<file path="src/rtl/redmule_pkg.sv">
// Shared types and constants for the RedMulE W-side datapath.
package redmule_pkg;

    localparam int unsigned ARRAY_HEIGHT   = 12;
    localparam int unsigned GROUP_ID_WIDTH = 16;
    localparam int unsigned W_LOADER_CNT_W = 16;

    // Pass-level state of the W loader.
    typedef enum logic [1:0] {
        IDLE = 2'd0,
        RUN  = 2'd1,
        DONE = 2'd2
    } w_loader_state_e;

    // Start command with the pass configuration sampled alongside it.
    typedef struct packed {
        logic                      start;
        logic [W_LOADER_CNT_W-1:0] k_rows;
        logic [3:0]                gsize_log2;
        logic                      dequant;
    } w_loader_ctrl_t;

endpackage

</file>
<file path="src/rtl/redmule_w_loader_fifo.sv">
// Small skid FIFO between the W stream and the W-buffer load port.
// The pointers carry one extra wrap bit so full and empty can be told apart.
module redmule_w_loader_fifo #(
    parameter int unsigned DW         = 288,
    parameter int unsigned FIFO_DEPTH = 2
) (
    input  logic          clk_i,
    input  logic          rst_ni,
    input  logic          i_flush,
    input  logic          i_push,
    input  logic          i_pop,
    input  logic [DW-1:0] i_data,
    output logic [DW-1:0] o_head,
    output logic          o_full,
    output logic          o_empty
);

    localparam int unsigned AW = $clog2(FIFO_DEPTH);
    localparam int unsigned PW = AW + 1;

    logic [DW-1:0] r_mem [FIFO_DEPTH];
    logic [PW-1:0] r_wrPtr;
    logic [PW-1:0] r_rdPtr;
    logic          w_doPush;
    logic          w_doPop;

    assign o_empty  = (r_wrPtr == r_rdPtr);
    assign o_full   = (r_wrPtr[AW] != r_rdPtr[AW]) && (r_wrPtr[AW-1:0] == r_rdPtr[AW-1:0]);
    assign w_doPush = i_push && !o_full;
    assign w_doPop  = i_pop && !o_empty;
    assign o_head   = r_mem[r_rdPtr[AW-1:0]];

    // Advance the pointers; a flush empties the FIFO without touching storage.
    always_ff @(posedge clk_i or negedge rst_ni) begin
        if (!rst_ni) begin
            r_wrPtr <= '0;
            r_rdPtr <= '0;
        end else if (i_flush) begin
            r_wrPtr <= '0;
            r_rdPtr <= '0;
        end else begin
            if (w_doPush) r_wrPtr <= r_wrPtr + PW'(1);
            if (w_doPop)  r_rdPtr <= r_rdPtr + PW'(1);
        end
    end

    // Storage needs no reset: it is only visible through the pointers.
    always_ff @(posedge clk_i) begin
        if (w_doPush && !i_flush) r_mem[r_wrPtr[AW-1:0]] <= i_data;
    end

endmodule

</file>
<file path="src/rtl/redmule_w_loader.sv">
// W-buffer feeder: buffers streamed W rows, issues one load per granted row,
// tags each row with its quantization group index, and runs one K-pass per start.
module redmule_w_loader
    import redmule_pkg::*;
#(
    parameter int unsigned DW         = 288,
    parameter int unsigned H          = ARRAY_HEIGHT,
    parameter int unsigned GID_WIDTH  = GROUP_ID_WIDTH,
    parameter int unsigned CNT_W      = W_LOADER_CNT_W,
    parameter int unsigned FIFO_DEPTH = 2
) (
    input  logic                         clk_i,
    input  logic                         rst_ni,
    input  logic                         clear_i,
    input  logic                         start_i,
    input  logic [CNT_W-1:0]             k_rows_i,
    input  logic [3:0]                   gsize_log2_i,
    input  logic                         dequant_i,
    input  logic [DW-1:0]                in_data_i,
    input  logic                         in_valid_i,
    output logic                         in_ready_o,
    input  logic                         grant_i,
    output logic [DW-1:0]                w_data_o,
    output logic                         load_o,
    output logic                         dequant_o,
    output logic [$clog2(GID_WIDTH)-1:0] next_gidx_o,
    output logic                         fill_wrap_o,
    output logic                         busy_o,
    output logic                         done_o
);

    localparam int unsigned GIDX_W = $clog2(GID_WIDTH);
    localparam int unsigned FILL_W = (H > 1) ? $clog2(H) : 1;

    w_loader_state_e r_state;
    logic [CNT_W-1:0]  r_kRows;
    logic [CNT_W-1:0]  r_rowCnt;
    logic [CNT_W-1:0]  r_acceptedCnt;
    logic [FILL_W-1:0] r_fillCnt;
    logic [3:0]        r_gsize;
    logic              r_dequant;
    logic [DW-1:0]     r_holdData;

    w_loader_ctrl_t    w_ctrl;
    logic              w_ready;
    logic              w_push;
    logic              w_load;
    logic              w_full;
    logic              w_empty;
    logic              w_lastRow;
    logic              w_fillLast;
    logic [DW-1:0]     w_head;
    logic [GIDX_W-1:0] w_gidx;

    assign w_ctrl = '{start: start_i, k_rows: k_rows_i, gsize_log2: gsize_log2_i, dequant: dequant_i};

    assign w_ready    = (r_state == RUN) && !w_full && (r_acceptedCnt != r_kRows);
    assign w_push     = in_valid_i && w_ready;
    assign w_load     = (r_state == RUN) && !w_empty && grant_i;
    assign w_lastRow  = (r_rowCnt == (r_kRows - CNT_W'(1)));
    assign w_fillLast = (r_fillCnt == FILL_W'(H - 1));
    assign w_gidx     = GIDX_W'(r_rowCnt >> r_gsize);

    assign in_ready_o  = w_ready;
    assign load_o      = w_load;
    assign w_data_o    = w_empty ? r_holdData : w_head;
    assign dequant_o   = r_dequant;
    assign next_gidx_o = r_dequant ? w_gidx : '0;
    assign fill_wrap_o = w_load && w_fillLast;
    assign busy_o      = (r_state != IDLE);
    assign done_o      = (r_state == DONE);

    redmule_w_loader_fifo #(
        .DW         (DW),
        .FIFO_DEPTH (FIFO_DEPTH)
    ) i_fifo (
        .clk_i   (clk_i),
        .rst_ni  (rst_ni),
        .i_flush (clear_i),
        .i_push  (w_push),
        .i_pop   (w_load),
        .i_data  (in_data_i),
        .o_head  (w_head),
        .o_full  (w_full),
        .o_empty (w_empty)
    );

    // Pass sequencing plus the accept, row and fill counters; clear wins over any start.
    always_ff @(posedge clk_i or negedge rst_ni) begin
        if (!rst_ni) begin
            r_state       <= IDLE;
            r_kRows       <= '0;
            r_rowCnt      <= '0;
            r_acceptedCnt <= '0;
            r_fillCnt     <= '0;
            r_gsize       <= '0;
            r_dequant     <= 1'b0;
        end else if (clear_i) begin
            r_state       <= IDLE;
            r_rowCnt      <= '0;
            r_acceptedCnt <= '0;
            r_fillCnt     <= '0;
        end else begin
            case (r_state)
                IDLE: begin
                    if (w_ctrl.start) begin
                        r_kRows       <= w_ctrl.k_rows;
                        r_gsize       <= w_ctrl.gsize_log2;
                        r_dequant     <= w_ctrl.dequant;
                        r_rowCnt      <= '0;
                        r_acceptedCnt <= '0;
                        r_fillCnt     <= '0;
                        r_state       <= (w_ctrl.k_rows == '0) ? DONE : RUN;
                    end
                end
                RUN: begin
                    if (w_push) r_acceptedCnt <= r_acceptedCnt + CNT_W'(1);
                    if (w_load) begin
                        r_rowCnt  <= r_rowCnt + CNT_W'(1);
                        r_fillCnt <= w_fillLast ? '0 : r_fillCnt + FILL_W'(1);
                        if (w_lastRow) r_state <= DONE;
                    end
                end
                DONE: begin
                    r_state <= IDLE;
                end
                default: begin
                    r_state <= IDLE;
                end
            endcase
        end
    end

    // Remember the last loaded row so the W-buffer data lines stay put while the FIFO is empty.
    always_ff @(posedge clk_i or negedge rst_ni) begin
        if (!rst_ni) begin
            r_holdData <= '0;
        end else if (w_load) begin
            r_holdData <= w_head;
        end
    end

endmodule

</file>
<file path="config.mk">
export PLATFORM = ihp-sg13g2
export DESIGN_NAME = redmule_w_loader
export DESIGN_NICKNAME = d
export VERILOG_FILES = /design/src/rtl/redmule_pkg.sv /design/src/rtl/redmule_w_loader_fifo.sv /design/src/rtl/redmule_w_loader.sv
export SDC_FILE = /design/constraint.sdc
export NUM_CORES = 1
export LEC_CHECK = 0
export BUFFER_PORTS_ARGS = -buffer_cell sg13g2_buf_4
export CORE_ASPECT_RATIO = 0.5
export CORE_MARGIN = 35
export CORE_UTILIZATION = 55
export DETAILED_ROUTE_END_ITERATION = 8
export GPL_ROUTABILITY_DRIVEN = 0
export GPL_TIMING_DRIVEN = 0
export PLACE_DENSITY = 0.79
export SKIP_CTS_REPAIR_TIMING = 1
export SYNTH_ARGS = -nofsm -noshare
export SYNTH_HDL_FRONTEND = slang
export SYNTH_SLANG_ARGS = --single-unit
</file>
<file path="constraint.sdc">
create_clock -name clk_i -period 2.6 [get_ports clk_i]
set_input_delay 0.52 -clock clk_i [delete_from_list [all_inputs] [get_ports clk_i]]
set_output_delay 0.52 -clock clk_i [all_outputs]
set_load 0.01 [all_outputs]
</file>
<file path="ihp-sg13g2_excerpts/config.mk">
# From ihp-sg13g2/config.mk (excerpt)
# A value set with ?= is a default, which the design's own settings replace.
export DONT_USE_CELLS += \
sg13g2_lgcp_1 \
sg13g2_sighold \
sg13g2_slgcp_1 \
sg13g2_dfrbp_2
export CORE_MARGIN ?= 17.5
export PLACE_DENSITY ?= 0.65
export MIN_ROUTING_LAYER    ?= Metal2
export MAX_ROUTING_LAYER    ?= Metal5
</file>
<file path="ihp-sg13g2_excerpts/tech.lef">
# From ihp-sg13g2/lef/sg13g2_tech.lef (excerpt)
LAYER Metal2
  TYPE ROUTING ;
  DIRECTION VERTICAL ;
  PITCH 0.48 ;
  WIDTH 0.20 ;
END Metal2
LAYER Metal3
  TYPE ROUTING ;
  DIRECTION HORIZONTAL ;
  PITCH 0.42 ;
  WIDTH 0.20 ;
END Metal3
LAYER Metal4
  TYPE ROUTING ;
  DIRECTION VERTICAL ;
  PITCH 0.48 ;
  WIDTH 0.20 ;
END Metal4
LAYER Metal5
  TYPE ROUTING ;
  DIRECTION HORIZONTAL ;
  PITCH 0.42 ;
  WIDTH 0.20 ;
END Metal5
# From ihp-sg13g2/lef/sg13g2_stdcell.lef (excerpt)
SITE CoreSite
  CLASS CORE ;
  SIZE 0.48 BY 3.78 ;
END CoreSite
</file>
<file path="ihp-sg13g2_excerpts/setRC.tcl">
# From ihp-sg13g2/setRC.tcl (excerpt)
# kohm/um and pF/um, for estimates until the routed wires are extracted.
set_layer_rc -layer Metal2 -resistance 2.53519E-03 -capacitance 1.69121E-04
set_layer_rc -layer Metal3 -resistance 1.54329E-03 -capacitance 1.82832E-04
set_layer_rc -layer Metal4 -resistance 6.31424E-04 -capacitance 1.66454E-04
set_layer_rc -layer Metal5 -resistance 6.84051E-04 -capacitance 8.57431E-05
set_wire_rc -signal -resistance 2.07259E-03 -capacitance 1.73072E-04
set_wire_rc -clock -resistance 2.48603E-03 -capacitance 1.44812E-04
</file>
<file path="ihp-sg13g2_excerpts/cells.lib">
/* Excerpt of the cell library that the flow read, with its values unchanged. Cells: for some kinds
   of gate, the type with the most instances after synthesis (run 1). Some cells of the worst setup
   path after layout (run 1) are included. Some of that path's arcs have their delay table, with
   only the index points near the path's slews and loads. Where several tables fit an arc's edges,
   the slowest sets its delay; tables that set no delay on this path are left out. Other cells,
   attributes and tables are omitted. */
/* ihp-sg13g2/lib/sg13g2_stdcell_typ_1p20V_25C.lib */
library (sg13g2_stdcell_typ_1p20V_25C) {
  delay_model : table_lookup;
  capacitive_load_unit (1,pf);
  leakage_power_unit : "1pW";
  time_unit : "1ns";
  voltage_unit : "1V";
  nom_temperature : 25;
  nom_voltage : 1.2;
  operating_conditions (sg13g2_stdcell_typ_1p20V_25C) {
    process : 1;
    temperature : 25;
    voltage : 1.2;
  }
  lu_table_template (TIMING_DELAY_7x7ds1) {
    variable_1 : input_net_transition;
    variable_2 : total_output_net_capacitance;
  }
  cell (sg13g2_buf_1) {
    area : 7.2576;
    cell_leakage_power : 110.317;
    pin (X) {
      direction : "output";
      function : "A";
      max_capacitance : 0.3;
    }
    pin (A) {
      direction : "input";
      capacitance : 0.00226339;
      rise_capacitance : 0.00229273;
      fall_capacitance : 0.00223405;
    }
  }
  cell (sg13g2_buf_8) {
    area : 23.5872;
    pin (X) {
      direction : "output";
      function : "A";
      max_capacitance : 2.4;
      timing () {
        related_pin : "A";
        timing_sense : positive_unate;
        timing_type : combinational;
        cell_fall (TIMING_DELAY_7x7ds1) {
          index_1 ("0.0186, 0.0966, 0.174");
          index_2 ("0.001, 0.1872");
          values ( \
            "0.0630408, 0.128584", \
            "0.100198, 0.166951", \
            "0.124937, 0.193854" \
          );
        }
      }
    }
    pin (A) {
      direction : "input";
      capacitance : 0.00856578;
      rise_capacitance : 0.00870885;
      fall_capacitance : 0.00842272;
    }
  }
  cell (sg13g2_dfrbpq_1) {
    area : 48.9888;
    cell_leakage_power : 510.516;
    pin (Q) {
      direction : "output";
      function : "IQ";
      max_capacitance : 0.3;
      timing () {
        related_pin : "CLK";
        timing_sense : non_unate;
        timing_type : rising_edge;
        cell_fall (TIMING_DELAY_7x7ds1) {
          index_1 ("0.0186, 0.0966");
          index_2 ("0.001, 0.0234");
          values ( \
            "0.154285, 0.209118", \
            "0.191894, 0.246853" \
          );
        }
      }
    }
    pin (CLK) {
      direction : "input";
      capacitance : 0.00276968;
      rise_capacitance : 0.00296935;
      fall_capacitance : 0.00253673;
    }
    pin (D) {
      direction : "input";
      capacitance : 0.00141962;
      rise_capacitance : 0.00140953;
      fall_capacitance : 0.00142972;
    }
    pin (RESET_B) {
      direction : "input";
      capacitance : 0.00508666;
      rise_capacitance : 0.00509659;
      fall_capacitance : 0.00507838;
    }
    ff (IQ,IQN) {
      clear : "RESET_B'";
      clocked_on : "CLK";
      next_state : "D";
    }
  }
  cell (sg13g2_mux2_1) {
    area : 18.144;
    cell_leakage_power : 246.339;
    pin (X) {
      direction : "output";
      function : "(!S*A0)+(S*A1)";
      max_capacitance : 0.3;
      timing () {
        related_pin : "S";
        timing_sense : negative_unate;
        timing_type : combinational;
        when : "(A0 * !A1)";
        cell_fall (TIMING_DELAY_7x7ds1) {
          index_1 ("0.174, 0.3294");
          index_2 ("0.001, 0.0234, 0.039");
          values ( \
            "0.193266, 0.259153, 0.295551", \
            "0.223782, 0.289763, 0.326061" \
          );
        }
      }
    }
    pin (A0) {
      direction : "input";
      capacitance : 0.00278055;
      rise_capacitance : 0.00282301;
      fall_capacitance : 0.00273808;
    }
    pin (A1) {
      direction : "input";
      capacitance : 0.00288461;
      rise_capacitance : 0.0029269;
      fall_capacitance : 0.00284232;
    }
    pin (S) {
      direction : "input";
      capacitance : 0.00505031;
      rise_capacitance : 0.00509659;
      fall_capacitance : 0.00500403;
    }
  }
  cell (sg13g2_nor2_1) {
    area : 7.2576;
    cell_leakage_power : 82.9235;
    pin (Y) {
      direction : "output";
      function : "!(A+B)";
      max_capacitance : 0.3;
    }
    pin (A) {
      direction : "input";
      capacitance : 0.00304068;
      rise_capacitance : 0.00301218;
      fall_capacitance : 0.00306918;
    }
    pin (B) {
      direction : "input";
      capacitance : 0.00291906;
      rise_capacitance : 0.00299277;
      fall_capacitance : 0.00284534;
    }
  }
  cell (sg13g2_o21ai_1) {
    area : 9.072;
    cell_leakage_power : 126.64;
    pin (Y) {
      direction : "output";
      function : "!((A1+A2)*B1)";
      max_capacitance : 0.3;
    }
    pin (A1) {
      direction : "input";
      capacitance : 0.00337155;
      rise_capacitance : 0.00346418;
      fall_capacitance : 0.00327892;
    }
    pin (A2) {
      direction : "input";
      capacitance : 0.0033406;
      rise_capacitance : 0.00352754;
      fall_capacitance : 0.00315366;
    }
    pin (B1) {
      direction : "input";
      capacitance : 0.00320963;
      rise_capacitance : 0.00329962;
      fall_capacitance : 0.00311964;
    }
  }
  cell (sg13g2_xnor2_1) {
    area : 14.5152;
    pin (Y) {
      direction : "output";
      function : "!(A^B)";
      max_capacitance : 0.3;
      timing () {
        related_pin : "B";
        timing_sense : positive_unate;
        timing_type : combinational;
        when : "A";
        cell_fall (TIMING_DELAY_7x7ds1) {
          index_1 ("0.0186, 0.0966");
          index_2 ("0.001, 0.0234, 0.039");
          values ( \
            "0.0719399, 0.16319, 0.226812", \
            "0.103958, 0.197621, 0.261463" \
          );
        }
      }
    }
    pin (A) {
      direction : "input";
      capacitance : 0.00562179;
      rise_capacitance : 0.00565498;
      fall_capacitance : 0.0055886;
    }
    pin (B) {
      direction : "input";
      capacitance : 0.00508831;
      rise_capacitance : 0.00510961;
      fall_capacitance : 0.00506701;
    }
  }
}
</file>
# The excerpt's cells in the synthesized netlist (run 1)
# synth_cell_usage
cell_type	count	total_area_um2
mux2_1	1477	26798.7
dfrbpq_1	927	45412.6
buf_1	95	689.5
buf_8	51	1202.9
nor2_1	48	348.4
o21ai_1	40	362.9
xnor2_1	36	522.5
types not in the excerpt (31)	304	4445.2
total	2978	79782.7

# Slew, load and delay along the final worst setup path (run 1)
# Loads are pin plus wire capacitance. Wire resistance can move a delay away from a plain table lookup.
# layout_path_start
path_kind	register -> output
launch_clk_at_ns	0.4015
# layout_arcs
cell_type	pins	edges	wire_delay_in_ns	in_slew_ns	fanout	output_load_pF	arc_delay_ns	t_out_ns
dfrbpq_1	CLK to Q	rise to fall	0.0000	0.0244	1	0.0110	0.1816	0.5830
buf_8	A to X	fall to fall	0.0002	0.0424	5	0.0291	0.0843	0.6674
xnor2_1	B to Y	fall to fall	0.0002	0.0265	3	0.0220	0.1609	0.8285
nand2_2	A to Y	fall to rise	0.0002	0.1436	3	0.0132	0.0725	0.9013
buf_4	A to X	rise to rise	0.0002	0.0574	2	0.0336	0.1176	1.0191
buf_4	A to X	rise to rise	0.0020	0.0498	8	0.0761	0.1480	1.1691
buf_1	A to X	rise to rise	0.0013	0.0909	3	0.0212	0.1401	1.3106
buf_1	A to X	rise to rise	0.0001	0.0943	8	0.0570	0.2414	1.5521
mux2_1	S to X	rise to fall	0.0007	0.2363	1	0.0089	0.2288	1.7815
buf_4	A to X	fall to fall	0.0001	0.0509	1	0.0202	0.0912	1.8728
# layout_capture
t_arrival_ns	1.8734
required_time_ns	2.0800
path_slack_ns	0.2066

==> run_results.csv, run 1 <==
group,metric,value,unit
global_route,overflow,0,
synthesis,synthCells,2978,
setup_path,crit_required,2.08,ns
clock_network,cts_sinks,927,
route,drc,0,
setup_path,start_kind,"flop",
setup_path,crit_slowest_cell,"buf_1",
clock_network,clk_pin_slew_worst_paths,0.03,ns
floorplan,die_width,609,µm
synthesis,synth_top_area_share,56.9,%
power,vdd_drop_max,8.09,mV
global_route,use_metal4,0.132,%
floorplan,rows,70,
route,routedWlPerCell,39.1,µm
global_route,grt_first_pass_wirelength,255,mm
synthesis,synth.largest_area_cell,"dfrbpq_1",
route,vias,27900,
synthesis,synth_warnings,1,
cells_and_area,fin_nets,4875,
route,antenna_left,0,
route,drt_pre_antenna_iters,5,
setup_path,crit_chain,"buf_8 > xnor2_1 > nand2_2 > buf_4 > buf_4 > buf_1 > buf_1 > mux2_1 > buf_4",
setup_path,crit_fanout,8,
setup_path,slowest_delay,0.24,ns
placed_design,place_inst,4388,
cells_and_area,syn_to_final_growth,28.8,%
setup_path,crit_type,"reg -> out",
floorplan,taps,0,
global_route,antenna_found_initial,0,
outcome,status,"finished with violations",
floorplan,start_util,56.0,%
job,cap_violations,0,
global_route,grt_use_total,10.8,%
floorplan,dieArea,207000,µm²
sta,hold_viol,0,
synthesis,synthTopCellsByArea,"dfrbpq_1 (57%), mux2_1 (34%), buf_16 (2.0%), buf_8 (1.5%), buf_1 (0.86%)",
sta,skew,0.0183,ns
route,viasPerCell,6.10,
synthesis,syn-cell-area,79800,µm²
global_route,grt_pass1_vias,30100,
clock_network,cts_buffers,165,
placed_design,dp_hpwl,142,mm
synthesis,synth_common_cells,"mux2_1 (1,477), dfrbpq_1 (927), buf_1 (95)",
clock_network,clockBufferDepth,4,
cells_and_area,drive_gt1_share,22.3,%
floorplan,die-height,339,µm
clock_network,worstSkewPairLatency,0.41,ns
setup_path,path_common_cell,"buf_4",
sta,fmax,0.418,GHz
clock_network,htree_levels,5,
cells_and_area,num_antenna_cells,0,
sta,min_period,2.39,ns
synthesis,synth_flop_cell,"dfrbpq_1",
sta,drv_slew,0,
outcome,violations,"fanout limit",
floorplan,core_area,143000,µm²
synthesis,yosys_register_bits,927,
route,routed_wl,179,mm
power,p_per_area,484,nW/µm²
sta,max-slew-margin-rel,69.8,%
min_path,hp-class,"reg -> reg",
placed_design,io_buffers,610,
clock_network,cts_tree,"done",
sta,worst_hold_slack,0.304,ns
global_route,grt_max_degree,17,
sta,setup_viol,0,
global_route,metal3_usage,13.6,%
sta,period_share,92.1,%
global_route,grt_use_metal2,30.9,%
sta,worst_pin_slew,0.757,ns
cells_and_area,instances_no_fill,4571,
setup_path,crit_arrival,1.87,ns
route,drt_iter0_markers,1391,
clock_network,root_buffer,"buf_16",
synthesis,yosysUniqueCellTypes,38,
synthesis,avgSynthCellArea,26.8,µm²
floorplan,ioPinCount,613,
sta,drv_fanout,1,
global_route,top_usage_layer,"Metal2",
synthesis,yosysSeqAreaShare,56.9,%
power,p_leak,3460,nW
setup_path,end_kind,"primary output",
synthesis,synth_most_common_cell,"mux2_1",
[layout make-up]
| cell class | count | area, µm² |
|---|---|---|
| Tie cell | 576 | 4180 |
| Clock buffer | 177 | 8030 |
| Buffer | 241 | 4200 |
| Fill cell | 5573 | 39700 |
| Multi-Input combinational cell | 1786 | 30100 |
| Clock inverter | 1 | 5.44 |
| Timing Repair Buffer | 841 | 10700 |
| Inverter | 22 | 123 |
| Sequential cell | 927 | 45400 |
[metrics by stage]
step	power, W	setup TNS [ns]	util, %	setup WS [ns]	instance area [µm²]
floorplan	0.0308	0	-	0.789	84000
CTS	0.0499	-80.43	71.9	-0.480	102000
global route	0.0513	-0.0429	72.1	-0.00979	103000
finish	0.0498	0	72.1	0.207	103000
detailed placement	0.0354	-32.63	66.3	-0.464	94400
global placement	0.0350	-235.97	65.1	-1.05	92800
[where the power goes]
group / switching [W] / internal, W / total, W
logic: 0.00379 / 0.00578 / 0.00957
clock network: 0.00462 / 0.00990 / 0.0145
registers: 0.00120 / 0.0245 / 0.0257
total: 0.00960 / 0.0402 / 0.0498
[registers in the layout (all words and copies together) (netlist names), 2 cells and up]
signal          count
r_gsize             4
r_kRows            16
r_acceptedCnt      16
i_fifo.r_mem      576
i_fifo.r_wrPtr      2
r_rowCnt           16
r_state             2
r_holdData        288
i_fifo.r_rdPtr      2
r_fillCnt           4
[path summary, 6_finish.rpt]
| check | startpoint | to | slack [ns] | cells after the start |
|---|---|---|---|---|
| worst min register to register | r_fillCnt[1] | r_fillCnt[1] | 0.30 | 1 |
| worst max register to register | r_kRows[1] | i_fifo.r_mem[1][272] | 0.22 | 17 |
| max in group asynchronous | rst_ni | r_holdData[7] | 0.90 | 6 |
| worst min-delay path | r_fillCnt[1] | r_fillCnt[1] | 0.30 | 1 |
| worst max-delay path | i_fifo.r_wrPtr[0] | w_data_o[173] | 0.21 | 9 |
| min in group asynchronous | rst_ni | r_holdData[164] | 0.79 | 3 |
[critical path, delay by kind of cell, from the launching register on]
kind	cells	cell delay, ns
buffers and inverters	6	0.82
muxes	1	0.23
and+or+nand+nor	1	0.07
xor gates and xnor gates	1	0.16
DFF	1	0.18
[cells by family (layout without fill, tap and decap cells)]
family	count (synthesis)	after routing	share of synthesized area [%]
buffers and inverters	264	1282	5.32
DFF	927	927	56.9
xor gates and xnor gates	49	49	0.891
other	1	576	0.00910
and+or+nand+nor	187	187	2.17
AOI/OAI and AO/OA	67	67	0.819
muxes	1483	1483	33.9
[layout by cell type (no fill, tap or decap), types with 18 or more instances in the layout]
master    synthesis  routed
nand3_1          21      21
buf_4            16     644
nand4_1          18      18
buf_16           35     212
nand2_1          34      33
xnor2_1          36      36
mux2_1         1477    1477
buf_8            51      53
o21ai_1          40      40
dfrbpq_1        927     927
nor2_1           48      48
tiehi             1     576
buf_1            95     255
inv_1            20      21
buf_2            45      95
[per-layer routing]
metal,up-vias,wire length [µm]
Metal2,13400,115000
Metal5,-,8
Metal3,408,60600
Metal4,4,3430
Metal1,14000,-
No activity file was read; power rests on OpenSTA's default activity.
==> inputs of run 2 (changes only) <==
- CORE_UTILIZATION: 55 -> 45
- PLACE_DENSITY: 0.79 -> 0.78
- clock period: 2.6 -> 2.9 ns (I/O delays scaled with it)
==> run 2 against run 1 <==
Net effect: the flow still finishes with violations (fanout limit); register-to-register slack improved by 0.02 ns; global-route usage decreased by 1.3 points; worst hold slack got worse by 0.0051 ns.
==> run_results.csv, run 2 (synthesis results as in run 1) <==
group,metric,value,unit
route,viasPerCell,6.17,
cells_and_area,finalInstanceArea,103000,µm²
sta,hold_viol,0,
floorplan,ioPinCount,613,
clock_network,clk_pin_slew_worst_paths,0.02,ns
clock_network,cts_buffers,165,
route,routed_wl,186,mm
global_route,grt_use_total,9.41,%
cells_and_area,num_antenna_cells,0,
clock_network,htree_levels,5,
floorplan,die-height,368,µm
route,routedWlPerCell,40.6,µm
floorplan,rows,78,
floorplan,taps,0,
sta,min_period,2.68,ns
sta,worst_hold_slack,0.299,ns
setup_path,start_kind,"flop",
cells_and_area,syn_to_final_growth,28.5,%
cells_and_area,most-common-layout-cells,"mux2_1 (1,477), dfrbpq_1 (927), buf_4 (628)",
global_route,grt_pass1_vias,30400,
route,drt_pre_antenna_iters,5,
floorplan,die_width,665,µm
cells_and_area,fillers,8326,
sta,drv_fanout,1,
route,antenna_left,0,
setup_path,r2r_slack,0.24,ns
placed_design,io_buffers,610,
sta,period_share,92.3,%
power,vdd_drop_max,5.24,mV
outcome,status,"finished with violations",
sta,skew,0.0171,ns
sta,fmax,0.374,GHz
sta,max-slew-margin-rel,86.5,%
cells_and_area,seq_area,45400,µm²
setup_path,crit_required,2.32,ns
clock_network,clockBufferDepth,4,
setup_path,end_kind,"primary output",
sta,drv_slew,0,
global_route,antenna_found_initial,0,
sta,setup_viol,0,
cells_and_area,fin_nets,4875,
sta,layout_setup_ws,0.224,ns
cells_and_area,largest_reg_flops,576,
setup_path,crit_type,"reg -> out",
floorplan,core_area,175000,µm²
setup_path,crit_fanout,8,
clock_network,cts_tree,"done",
placed_design,dpl-instance-area,94500,µm²
outcome,violations,"fanout limit",
job,cap_violations,0,
cells_and_area,multiInputGateArea,30100,µm²
route,vias,28200,
placed_design,dp_slack,-0.255,ns
cells_and_area,final_common_cell,"mux2_1",
route,drc,0,
power,p_leak,5490,nW
global_route,grt_first_pass_wirelength,261,mm
global_route,grt_max_degree,17,
min_path,hp-class,"reg -> reg",
power,p_per_area,437,nW/µm²
clock_network,cts_sinks,927,
sta,worst_pin_slew,0.338,ns
clock_network,worstSkewPairLatency,0.41,ns
placed_design,dp_hpwl,147,mm
floorplan,dieArea,245000,µm²
cells_and_area,drive_gt1_share,21.1,%
clock_network,root_buffer,"buf_16",
route,drt_iter0_markers,1450,
setup_path,crit_arrival,2.10,ns
global_route,overflow,0,
floorplan,start_util,45.5,%
[run 2: changes by cell type in the layout (fill, tap and decap cells not counted)]
cell and delta:
buf_1 +54, buf_2 -36, buf_4 -16, buf_8 -2
[run 2: per-stage QoR]
stage	utilization, %	TNS [ns]	power, W	cells
CTS	58.4	-18.03	0.0450	4570
global placement	52.9	-137.36	0.0315	4163
finish	58.4	0	0.0448	4571
floorplan	-	0	0.0276	3553
detailed placement	53.8	-4.43	0.0318	4392
global route	58.4	-0.00250	0.0462	4571
[run 2: per-layer routing]
layer   track usage [%]  vias to the layer above  wire length, µm  part of all wire [%]
Metal1                -                    14100                -                     -
Metal2             26.9                    13600           117000                    63
Metal3             12.1                      575            64200                    35
Metal4            0.112                        4             4840                   2.6
Metal5                0                        -               22                 0.012
[run 2: path summary, 6_finish.rpt]
| kind | startpoint | end | cells after the start |
|---|---|---|---|
| setup / recovery | i_fifo.r_wrPtr[0] | w_data_o[135] | 9 |
| hold / removal | r_fillCnt[1] | r_fillCnt[1] | 1 |
| setup reg to reg | r_kRows[1] | i_fifo.r_mem[1][272] | 17 |
| hold reg to reg | r_fillCnt[1] | r_fillCnt[1] | 1 |
| max in group asynchronous | rst_ni | r_holdData[184] | 6 |
| min in group asynchronous | rst_ni | r_holdData[83] | 3 |
[run 2: worst max-delay path, stage by stage (launching register included)]
cell	delay, ns
dfrbpq_1	0.18
buf_8	0.08
xnor2_1	0.17
nand2_2	0.06
buf_1	0.15
buf_2	0.23
buf_1	0.16
buf_1	0.27
mux2_1	0.28
buf_4	0.11
[run 2: power breakdown]
group | switching [W] | total (W) | internal [W]
combinational | 0.00348 | 0.00864 | 0.00516
sequential | 0.00109 | 0.0231 | 0.0220
clock | 0.00421 | 0.0131 | 0.00888
[run 2: area by class of cell]
cell class / count / share of cell area [%]
plain buffers: 241 / 4.03
clock buffers: 177 / 7.83
clock inverters: 1 / 0.00531
inverters: 22 / 0.120
multi-input cells: 1786 / 29.4
flip-flops and latches: 927 / 44.3
tie cells: 576 / 4.08
repair buffers: 841 / 10.3
==> inputs of run 3 (changes only) <==
- CORE_MARGIN: 35 -> unset
==> run 3 against run 2 <==
Net effect: the flow still finishes with violations (fanout limit); wire length is 5.4% lower; highest routed layer unchanged; final cell count about the same; combinational power shrank 1%; non-clock buffer count is 3 lower; sequential power is essentially flat.
==> run_results.csv, run 3 (synthesis results as in run 1) <==
group,metric,value,unit
outcome,status,"finished with violations",
outcome,violations,"fanout limit",
route,antenna_left,0,
clock_network,worstSkewPairLatency,0.42,ns
cells_and_area,fin_nets,4872,
sta,fmax,0.370,GHz
global_route,antenna_found_initial,0,
placed_design,dpl-instance-area,94500,µm²
setup_path,r2r_slack,0.23,ns
sta,drv_slew,0,
cells_and_area,final_common_cell,"mux2_1",
placed_design,io_buffers,610,
floorplan,die_width,630,µm
sta,skew,0.0211,ns
route,vias,28300,
sta,min_period,2.70,ns
route,routed_wl,176,mm
clock_network,clockBufferDepth,4,
cells_and_area,most-common-layout-cells,"mux2_1 (1,477), dfrbpq_1 (927), buf_4 (628)",
clock_network,root_buffer,"buf_16",
floorplan,ioPinCount,613,
floorplan,taps,0,
power,p_per_area,435,nW/µm²
placed_design,dp_slack,-0.231,ns
floorplan,start_util,45.5,%
clock_network,cts_buffers,165,
setup_path,start_kind,"flop",
route,viasPerCell,6.19,
sta,max-slew-margin-rel,86.6,%
clock_network,cts_tree,"done",
min_path,hp-class,"reg -> reg",
floorplan,die-height,333,µm
setup_path,crit_required,2.32,ns
route,drt_iter0_markers,1677,
cells_and_area,post-route-util,58.4,%
power,vdd_drop_max,7.90,mV
clock_network,clk_pin_slew_worst_paths,0.03,ns
global_route,grt_first_pass_wirelength,253,mm
cells_and_area,syn_to_final_growth,28.5,%
placed_design,dp_hpwl,138,mm
power,combPwrFrac,19.1,%
power,p_int,0.0360,W
sta,period_share,93.1,%
clock_network,htree_levels,5,
cells_and_area,finalInstanceArea,103000,µm²
clock_network,cts_sinks,927,
setup_path,crit_fanout,8,
floorplan,rows,78,
power,p_sw_share,19.3,%
sta,worst_hold_slack,0.302,ns
cells_and_area,largest_reg_flops,576,
job,cap_violations,0,
floorplan,core_area,175000,µm²
power,pwr-share-seq,51.7,%
setup_path,crit_arrival,2.12,ns
global_route,grt_max_degree,17,
route,drt-metal2-wl,112,mm
floorplan,dieArea,210000,µm²
route,wl_metal3,58.4,mm
global_route,grt_pass1_vias,30200,
route,drc,0,
sta,setup_viol,0,
power,p_leak,5500,nW
setup_path,end_kind,"primary output",
sta,rsz0062_at_grt,"false",
sta,layout_setup_ws,0.201,ns
global_route,overflow,0,
cells_and_area,num_antenna_cells,0,
route,drt_pre_antenna_iters,5,
power,switchingPower,0.00860,W
sta,worst_pin_slew,0.336,ns
power,clkPwrFrac,29.1,%
setup_path,crit_type,"reg -> out",
route,wl_metal4,5.70,mm
cells_and_area,drive_gt1_share,21.0,%
sta,hold_viol,0,
sta,drv_fanout,1,
route,routedWlPerCell,38.5,µm
global_route,grt_use_total,10.6,%
## run 3: layer usage
layer | vias to the layer above | part of all wire [%] | track usage [%]
Metal1 | 14000 | - | -
Metal3 | 527 | 33 | 12.9
Metal4 | 6 | 3.2 | 0.517
Metal5 | - | 0.017 | 0
Metal2 | 13700 | 63 | 30.6
## run 3: power groups by stage
| stage | sequential (W) | clock, W | combinational, W |
|---|---|---|---|
| CTS | 0.0231 | 0.0131 | 0.00856 |
| global placement | 0.0231 | 0 | 0.00823 |
| floorplan | 0.0228 | 0 | 0.00486 |
| detailed placement | 0.0232 | 0 | 0.00850 |
| finish | 0.0231 | 0.0130 | 0.00854 |
| global route | 0.0233 | 0.0136 | 0.00909 |
## run 3: layout make-up
type | instances | area (µm²)
Fill cell | 8252 | 72900
Inverter | 22 | 123
Multi-Input combinational cell | 1786 | 30100
Buffer | 241 | 4130
Clock inverter | 1 | 5.44
Timing Repair Buffer | 838 | 10500
Sequential cell | 927 | 45400
Tie cell | 576 | 4180
Clock buffer | 177 | 8030
## run 3: worst paths after layout
path,from,to,cells after the start
worst max-delay path,i_fifo.r_wrPtr[0],w_data_o[270],10
worst min-delay path,r_fillCnt[1],r_fillCnt[1],1
worst max register to register,r_kRows[1],i_fifo.r_mem[1][276],17
worst min register to register,r_fillCnt[1],r_fillCnt[1],1
max in group asynchronous,rst_ni,r_kRows[2],6
min in group asynchronous,rst_ni,r_holdData[125],3
## run 3: critical path, cell delays in order (launching register included)
cell	delay, ns
dfrbpq_1	0.18
buf_8	0.08
xnor2_1	0.17
nand2_2	0.08
buf_8	0.10
buf_2	0.10
buf_1	0.24
buf_1	0.18
buf_1	0.26
mux2_1	0.23
buf_4	0.10
## run 3: per-stage QoR
stage / power (W) / instances / setup TNS [ns]
after detailed placement: 0.0317 / 4390 / -4.72
after floorplan: 0.0276 / 3553 / 0
after CTS: 0.0447 / 4568 / -12.91
after global placement: 0.0313 / 4163 / -149.47
after global routing: 0.0459 / 4568 / 0
final: 0.0446 / 4568 / 0
